===== config.mk =====
export PLATFORM = asap7
export DESIGN_NAME = run_sequencer
export DESIGN_NICKNAME = d
export VERILOG_FILES = /design/src/rtl/run_seq_pkg.sv /design/src/rtl/result_fifo.sv /design/src/rtl/run_sequencer.sv
export SDC_FILE = /design/constraint.sdc
export NUM_CORES = 1
export LEC_CHECK = 0
export ABC_AREA = 1
export BUFFER_PORTS_ARGS = -buffer_cell BUFx2_ASAP7_75t_R
export CAP_MARGIN = 20
export CORE_MARGIN = 3
export CORE_UTILIZATION = 47
export CORNER = BC
export CTS_BUF_LIST = BUFx2_ASAP7_75t_R
export DETAILED_ROUTE_END_ITERATION = 16
export GPL_TIMING_DRIVEN = 0
export MAX_ROUTING_LAYER = M5
export PLACE_DENSITY = 0.7
export SYNTH_ARGS = -nofsm -noshare
export SYNTH_HDL_FRONTEND = slang
export SYNTH_SLANG_ARGS = --single-unit
export TNS_END_PERCENT = 10

===== constraint.sdc =====
# times in ps, capacitances in fF
create_clock -name clk -period 350 [get_ports clk]
set_input_delay 17.5 -clock clk [delete_from_list [all_inputs] [get_ports clk]]
set_output_delay 17.5 -clock clk [all_outputs]
set_load 2 [all_outputs]

===== src/rtl/run_seq_pkg.sv =====
// Shared types and default sizing for the run sequencer and its result FIFO.
package run_seq_pkg;

  localparam int unsigned DefDataW = 32;
  localparam int unsigned DefDepth = 8;
  localparam int unsigned DefCntW  = 16;
  localparam int unsigned WidthW   = 8;

  typedef enum logic [1:0] {
    IDLE,
    PULSE,
    GAP
  } run_state_t;

endpackage


===== src/rtl/result_fifo.sv =====
// Synchronous first-word-fall-through FIFO holding captured core results.
module result_fifo #(
  parameter int unsigned DATA_W = 32,
  parameter int unsigned DEPTH  = 8
) (
  input  logic                     clk,
  input  logic                     reset,
  input  logic                     wr_en,
  input  logic [DATA_W-1:0]        wr_data,
  input  logic                     rd_en,
  output logic [DATA_W-1:0]        rd_data,
  output logic                     full,
  output logic                     empty,
  output logic [$clog2(DEPTH):0]   count
);

  localparam int unsigned AddrW = $clog2(DEPTH);
  localparam int unsigned CntW  = AddrW + 1;

  logic [DATA_W-1:0] mem_q [DEPTH];
  logic [AddrW-1:0]  wr_ptr_q, wr_ptr_d;
  logic [AddrW-1:0]  rd_ptr_q, rd_ptr_d;
  logic [CntW-1:0]   count_q, count_d;
  logic              do_wr;
  logic              do_rd;

  assign full  = (count_q == CntW'(DEPTH));
  assign empty = (count_q == '0);
  assign count = count_q;

  // A read on a full FIFO frees the slot the simultaneous write lands in.
  assign do_rd = rd_en && !empty;
  assign do_wr = wr_en && (!full || do_rd);

  always_comb begin
    wr_ptr_d = wr_ptr_q;
    rd_ptr_d = rd_ptr_q;
    count_d  = count_q;
    if (do_wr) begin
      wr_ptr_d = wr_ptr_q + AddrW'(1);
    end
    if (do_rd) begin
      rd_ptr_d = rd_ptr_q + AddrW'(1);
    end
    case ({do_wr, do_rd})
      2'b10:   count_d = count_q + CntW'(1);
      2'b01:   count_d = count_q - CntW'(1);
      default: count_d = count_q;
    endcase
  end

  always_ff @(posedge clk or negedge reset) begin
    if (!reset) begin
      wr_ptr_q <= '0;
      rd_ptr_q <= '0;
      count_q  <= '0;
    end else begin
      wr_ptr_q <= wr_ptr_d;
      rd_ptr_q <= rd_ptr_d;
      count_q  <= count_d;
    end
  end

  always_ff @(posedge clk) begin
    if (do_wr) begin
      mem_q[wr_ptr_q] <= wr_data;
    end
  end

  assign rd_data = empty ? '0 : mem_q[rd_ptr_q];

endmodule


===== src/rtl/run_sequencer.sv =====
// Drives the core enable with a programmed train of pulses and captures the
// core result at the end of each pulse period into a readback FIFO.
module run_sequencer
  import run_seq_pkg::*;
#(
  parameter int unsigned DATA_W = DefDataW,
  parameter int unsigned DEPTH  = DefDepth,
  parameter int unsigned CNT_W  = DefCntW
) (
  input  logic              clk,
  input  logic              reset,
  input  logic              start,
  input  logic              abort,
  input  logic [CNT_W-1:0]  pulse_count,
  input  logic [7:0]        pulse_width,
  input  logic [CNT_W-1:0]  gap,
  output logic              enable_o,
  input  logic [DATA_W-1:0] core_result,
  output logic              busy,
  output logic              done,
  input  logic              rd_en,
  output logic [DATA_W-1:0] rd_data,
  output logic              empty,
  output logic              overflow
);

  localparam int unsigned TimerW   = (CNT_W > WidthW) ? CNT_W : WidthW;
  localparam int unsigned FifoCntW = $clog2(DEPTH) + 1;

  run_state_t         state_q, state_d;
  logic [CNT_W-1:0]   rem_q, rem_d;
  logic [WidthW-1:0]  width_q, width_d;
  logic [CNT_W-1:0]   gap_q, gap_d;
  logic [TimerW-1:0]  timer_q, timer_d;
  logic               enable_q, enable_d;
  logic               busy_q, busy_d;
  logic               done_q, done_d;
  logic               ovf_q, ovf_d;

  logic               capture;
  logic [WidthW-1:0]  width_eff;
  logic [CNT_W-1:0]   gap_eff;
  logic               fifo_full;
  logic [FifoCntW-1:0] fifo_count;
  logic               unused_fifo_count;

  // Zero-length phases would stall the counters, so they run as one cycle.
  assign width_eff = (pulse_width == '0) ? WidthW'(1) : pulse_width;
  assign gap_eff   = (gap == '0) ? CNT_W'(1) : gap;

  always_comb begin
    state_d  = state_q;
    rem_d    = rem_q;
    width_d  = width_q;
    gap_d    = gap_q;
    timer_d  = timer_q;
    enable_d = enable_q;
    busy_d   = busy_q;
    done_d   = 1'b0;
    ovf_d    = ovf_q;
    capture  = 1'b0;

    case (state_q)
      IDLE: begin
        if (start) begin
          width_d = width_eff;
          gap_d   = gap_eff;
          rem_d   = pulse_count;
          ovf_d   = 1'b0;
          if (pulse_count == '0) begin
            done_d = 1'b1;
          end else begin
            state_d  = PULSE;
            enable_d = 1'b1;
            busy_d   = 1'b1;
            timer_d  = TimerW'(width_eff) - TimerW'(1);
          end
        end
      end

      PULSE: begin
        if (abort) begin
          state_d  = IDLE;
          enable_d = 1'b0;
          busy_d   = 1'b0;
        end else if (timer_q == '0) begin
          state_d  = GAP;
          enable_d = 1'b0;
          timer_d  = TimerW'(gap_q) - TimerW'(1);
        end else begin
          timer_d = timer_q - TimerW'(1);
        end
      end

      GAP: begin
        if (abort) begin
          state_d  = IDLE;
          busy_d   = 1'b0;
        end else if (timer_q == '0) begin
          capture = 1'b1;
          rem_d   = rem_q - CNT_W'(1);
          if (rem_q == CNT_W'(1)) begin
            state_d = IDLE;
            busy_d  = 1'b0;
            done_d  = 1'b1;
          end else begin
            state_d  = PULSE;
            enable_d = 1'b1;
            timer_d  = TimerW'(width_q) - TimerW'(1);
          end
        end else begin
          timer_d = timer_q - TimerW'(1);
        end
      end

      default: begin
        state_d  = IDLE;
        enable_d = 1'b0;
        busy_d   = 1'b0;
      end
    endcase

    // Full FIFO only drops the word when no read frees a slot on this edge.
    if (capture && fifo_full && !rd_en) begin
      ovf_d = 1'b1;
    end
  end

  always_ff @(posedge clk or negedge reset) begin
    if (!reset) begin
      state_q  <= IDLE;
      rem_q    <= '0;
      width_q  <= '0;
      gap_q    <= '0;
      timer_q  <= '0;
      enable_q <= 1'b0;
      busy_q   <= 1'b0;
      done_q   <= 1'b0;
      ovf_q    <= 1'b0;
    end else begin
      state_q  <= state_d;
      rem_q    <= rem_d;
      width_q  <= width_d;
      gap_q    <= gap_d;
      timer_q  <= timer_d;
      enable_q <= enable_d;
      busy_q   <= busy_d;
      done_q   <= done_d;
      ovf_q    <= ovf_d;
    end
  end

  result_fifo #(
    .DATA_W (DATA_W),
    .DEPTH  (DEPTH)
  ) u_fifo (
    .clk     (clk),
    .reset   (reset),
    .wr_en   (capture),
    .wr_data (core_result),
    .rd_en   (rd_en),
    .rd_data (rd_data),
    .full    (fifo_full),
    .empty   (empty),
    .count   (fifo_count)
  );

  assign unused_fifo_count = ^fifo_count;

  assign enable_o = enable_q;
  assign busy     = busy_q;
  assign done     = done_q;
  assign overflow = ovf_q;

endmodule

Word level (Yosys, flattened, before mapping)
Memories as Yosys holds them, arrays and structs flattened.
Cells that the tools add are included.

word-level totals
  register bits = 72
  RAM bits = 256
  input port bits = 77
  output and inout port bits = 37
  logic and storage cells = 116
  memories = 1

memory list
  name          depth  width  rd ports  clocked after Yosys merged registers in  wr ports  RTL line           RTL
  u_fifo.mem_q  8      32     1         0                                        1         result_fifo.sv:20  logic [DATA_W-1:0] mem_q [DEPTH];

operators by class
  add/sub/neg operators = 9
  eq/ne operators = 17
  multiplexer cells = 51
  reductions and logical operators = 26

operators with widths
  operator                                                              number
  16-bit two-way mux                                                    11
  16-bit zero test                                                      3
  16-bit one-hot mux with 3 select lines                                1
  16-bit by 1-bit subtractor with 16-bit output, second input constant  3
  32-bit two-way mux                                                    1
  16-bit one-hot mux with 2 select lines                                1
  1-bit two-way mux                                                     25
  8-bit by 1-bit subtractor with 9-bit output, second input constant    2
  16-bit by 1-bit == test with 1-bit output, second input constant      1
  2-bit inequality test, second input constant                          7
  2-bit two-way mux                                                     6
  3-bit inequality test, second input constant                          4
  6-bit AND reduction                                                   2
  8-bit zero test                                                       1
  8-bit two-way mux                                                     1
  4-bit one-hot mux with 2 select lines                                 1
  4-bit AND reduction                                                   2
  2-bit nonzero test                                                    4
  3-bit by 1-bit adder with 3-bit output, second input constant         2
  1-bit one-hot mux with 3 select lines                                 2
  2-bit one-hot mux with 3 select lines                                 1
  5-bit AND reduction                                                   1
  4-bit by 1-bit adder with 4-bit output, second input constant         1
  2-bit by 1-bit == test with 1-bit output, second input constant       2
  other kinds (11)                                                      18

Longest topological paths before layout
  depth in word-level cells = 8
  mapped depth = 12
  gate-level depth less buffers = 11

By module
A second synthesis with hierarchy kept.

unflattened totals
  cells, all modules = 2326
  area, all modules = 287.634 um^2

by module, submodules not included
  module         times used  cells each  area an instance (um^2)  seq. area each (um^2)
  result_fifo    1           1722        213.189                  78.440
  run_sequencer  1           604         74.445                   23.503

Worst setup path before layout
No wires, ideal clock.

  path type = reg2reg
  from = register timer_q[0]
  to = memory u_fifo.mem_q[4][14]
  setup time = 13.6 ps
  arrival = 249.7 ps
  required time = 336.4 ps
  setup slack = 86.6 ps
  cell stages (with the launch flop) = 13
  buffers on the path = 3
  clock period less this slack = 263.4 ps
  cell sequence = DFFASRHQNx1 BUFx6f NAND2x2 NOR2x2 NAND2x2 NOR2x2 AND2x4 NAND2x2 NOR2x2 BUFx3 BUFx3 AO21x1 OAI21x1

between the ends
  longest elaborated chain between the ends = 7

RTL lines
  element                                  RTL line              RTL
  start: declaration                       run_sequencer.sv:34   logic [TimerW-1:0] timer_q, timer_d;
  start signal: assignment                 run_sequencer.sv:145  timer_q <= timer_d;
  16-bit zero test                         run_sequencer.sv:99   end else if (timer_q == '0) begin
  1-bit two-way mux                        run_sequencer.sv:99
  1-bit two-way mux                        run_sequencer.sv:96   if (abort) begin
  1-bit two-way mux                        run_sequencer.sv:63   case (state_q)
  1-bit logical AND                        result_fifo.sv:33     assign do_wr = wr_en && (!full || do_rd);
  1-bit two-way mux                        result_fifo.sv:65     if (do_wr) begin
  1-bit two-way mux (implied by the code)  result_fifo.sv:66     mem_q[wr_ptr_q] <= wr_data;
  end: declaration                         result_fifo.sv:20

Every way passes these cells.

Final worst setup path
  from = register u_fifo.rd_ptr_q[1]
  to = output rd_data[29]

between the ends
  longest elaborated chain between the ends = 2

RTL lines
  element                   RTL line             RTL
  start: declaration        result_fifo.sv:22    logic [AddrW-1:0] rd_ptr_q, rd_ptr_d;
  start signal: assignment  result_fifo.sv:59    rd_ptr_q <= rd_ptr_d;
  memory read 8 x 32 bit    n/a
  32-bit two-way mux        result_fifo.sv:70    assign rd_data = empty ? '0 : mem_q[rd_ptr_q];
  end: declaration          run_sequencer.sv:22  output logic [DATA_W-1:0] rd_data,

Every way passes these cells.

==> run metrics <==
worst rel slew slack approximately 30%; total length of routed wires between 6000 and 7000 um; final-report hold violation count 0; post-synth top area cell DFFHQNx1; FMAX 2990 MHz; area delta synth->final 21.8%; YS warnings 1; number of I/O port buffers between 100 and 150; pre-CTS setup slack 57.1 ps; synthesized flop and latch total approximately 330; GRT Overall Usage between 10% and 20%; number of remaining DRC errors 0; vias in the first global route 18300; Sequential Area a little over 100 um2; die span in x roughly 29 um; wire per inst 2.51 um; Num CTS Buffers 57; post-route setup TNS 0 ps; Synth async-reset ratio between 20% and 30%; Worst Reg-to-Reg Cells 12; crit path max fanout 10; CP arrival 317 ps; Synth Flop Type DFFHQNx1; clk slew on worst S/H paths 20 ps; Max VDD drop 5.69 mV; pins over their slew limit 0; Critical Path Start Type flip-flop; proportion of layout cells with a drive suffix above 1 between 30% and 40%; largest cells by area after synthesis DFFHQNx1, AO21x1, DFFASRHQNx1; Seq/Total Area, Yosys 41.5%; die height a little under 30 um; CTS tree done; fillers 2574; Setup violations, final 0; Multi-input gate area approximately 130 um2; die area between 800 and 900 um2; DRT Pass-1 Iters 4; PwrDens roughly 19000 nW/um2; Initial DRC Count between 300 and 400; Via density ~7.4; global route overflow 0; DPL Wire Length between 4000 and 5000 um; worst setup path start u_fifo.rd_ptr_q[1]; pin count of the biggest net entering global routing 58; CTS sink cnt approximately 330; Netlist cell types 37; Min-Delay Path Class input pin to async pin; post-route ant nets 0; Least-Margin Pin Slew ~220 ps; root buffer cell BUFx2; CTS Buffer Depth 3; Clock Latency Late Sink 81 ps; first-pass GRT wire length about 10000 um; flop2flop setup slack 45 ps; terminus of the critical flop-to-flop path u_fifo.mem_q[3][4]; vias post-DR about 20000; H-tree depth 2; top-area cell type share of the netlist area about 30%; Synth Instances ~1800; RSZ-0062 raised after global routing true; Pwr Total approximately 0.0055 W; Initial Util between 40% and 50%; clk_skew approximately 8.3 ps; slack of the critical path between 15 and 20 ps; row count between 80 and 90; Ant. Diodes 0; Syn Area/Cell approximately 0.13 um2; maxcap violations 0; CP Capture Type primary output; Tcrit/Tclk final 95.4%; Mapped Area about 250 um2; required time worst endpoint 333 ps; FF-to-FF Start timer_q[0]; Final #Nets about 2600; gp weighted congestion 0.665; Final Critical Period 334 ps; top-level I/O count around 110; Pleak between 150 and 200 nW; WHS between 4 and 5 ps; outcome finished, final reports clean; Core ar. just over 500 um2; Crit Path Class flip-flop to primary output
[through the flow]
stage | area (um2) | cells | utilization (%)
after floorplan | 249 | 1910 | -
after global placement | 262 | 2189 | 51.2
after detailed placement | 262 | 2189 | 51.2
after CTS | 298 | 2692 | 58.4
after global routing | 299 | 2701 | 58.6
final | 299 | 2701 | 58.6
[flip-flops by register name (all words and copies together) (netlist names)]
signal / flops
gap_q: 16
rem_q: 16
state_q: 2
u_fifo.rd_ptr_q: 3
u_fifo.mem_q: 256
enable_o: 1
width_q: 8
overflow: 1
busy: 1
u_fifo.wr_ptr_q: 3
u_fifo.count: 4
timer_q: 16
done: 1
[cells by family (layout without fill, tap and decap cells)]
family                   after synthesis  after routing  share of synthesized area, %
adder cells (fa/ha/maj)                1              1                        0.0831
AO/OA/AOI/OAI                        830            830                          36.3
other                                  1             72                        0.0178
buffers and inverters                288            913                          6.79
AND/OR/NAND/NOR                      373            373                          14.1
flip-flops                           328            328                          41.5
XOR/XNOR                              18             18                          1.18
[placed cells by master (no fill, tap or decap), drive strengths merged, types with 8 or more instances in the layout]
master / count
AO21: 446
AND2: 26
NAND3: 12
OA21: 74
OR2: 8
DFFASRHQN: 72
AOI21: 32
INV: 181
AO221: 9
TIEHI: 72
AND3: 26
OAI21: 193
DFFHQN: 256
BUF: 732
NAND2: 90
AOI221: 33
OA221: 24
XOR2: 13
NOR2: 196
[cell usage after synthesis (3+ instances only)]
library cell  instances
AO221x1               9
OAI21x1             193
AO21x1              446
AND4x1                3
NAND3x1              12
NOR2x1              191
XOR2x2               13
NAND2x1              85
DFFHQNx1            256
XNOR2x2               5
OR5x1                 3
AOI21x1              32
OR4x1                 5
OR2x2                 8
NAND2x2               5
BUFx6f                4
AOI221x1             33
AND3x1               26
AND2x2               25
OA21x2               74
DFFASRHQNx1          72
BUFx2               106
BUFx3                13
OA221x2              24
OAI22x1               6
AOI22x1               6
INVx1               165
NOR2x2                5
[worst max-delay path, cell delays in order (launching register included)]
cell	delay, ps
DFFASRHQNx1	60
NOR2x2	29
INVx2	26
BUFx2	31
OA21x2	24
OA21x2	16
AOI221x1	15
BUFx2	21
[layout make-up]
type / instances / area share (%)
inverter: 165 / 2.42
clock inverter: 16 / 0.317
tap: 166 / 1.62
sequential: 328 / 34.1
buffer: 123 / 3.19
timing repair buffer: 523 / 12.8
clock buffer: 86 / 2.10
tie: 72 / 1.05
multi-input combinational: 1222 / 42.5
[power by group]
| part | switching [W] | leakage (nW) | internal (W) |
|---|---|---|---|
| clock network | 0.000549 | 4.28 | 0.000334 |
| registers | 0.000162 | 41.6 | 0.00159 |
| logic | 0.00157 | 128 | 0.00134 |
[per-layer routing]
layer,global-route usage [%],wire length (um)
M7,-,0
M6,-,0
M5,2.00,184
M4,3.17,850
M3,20.3,3360
M2,21.0,2390
[worst max-delay path by stage]
stage                     endpoint  slack [ps]  depth (start not counted)
2_1_floorplan  u_fifo.mem_q[4][14]          87                         12
3_3_place_gp   u_fifo.mem_q[7][23]          59                         11
3_5_place_dp   u_fifo.mem_q[7][23]          57                         10
4_1_cts                rd_data[14]           3                          7
5_1_grt                rd_data[29]          -2                          7
6_report               rd_data[29]          16                          7
[timing repair]
item	CTS	global route
hold buffers	399	8
setup buffers	2	1
hold endpoints to repair	391	8
gates resized for setup	3	6
setup endpoints to repair	32	19
(Power assumes the default switching activity.)
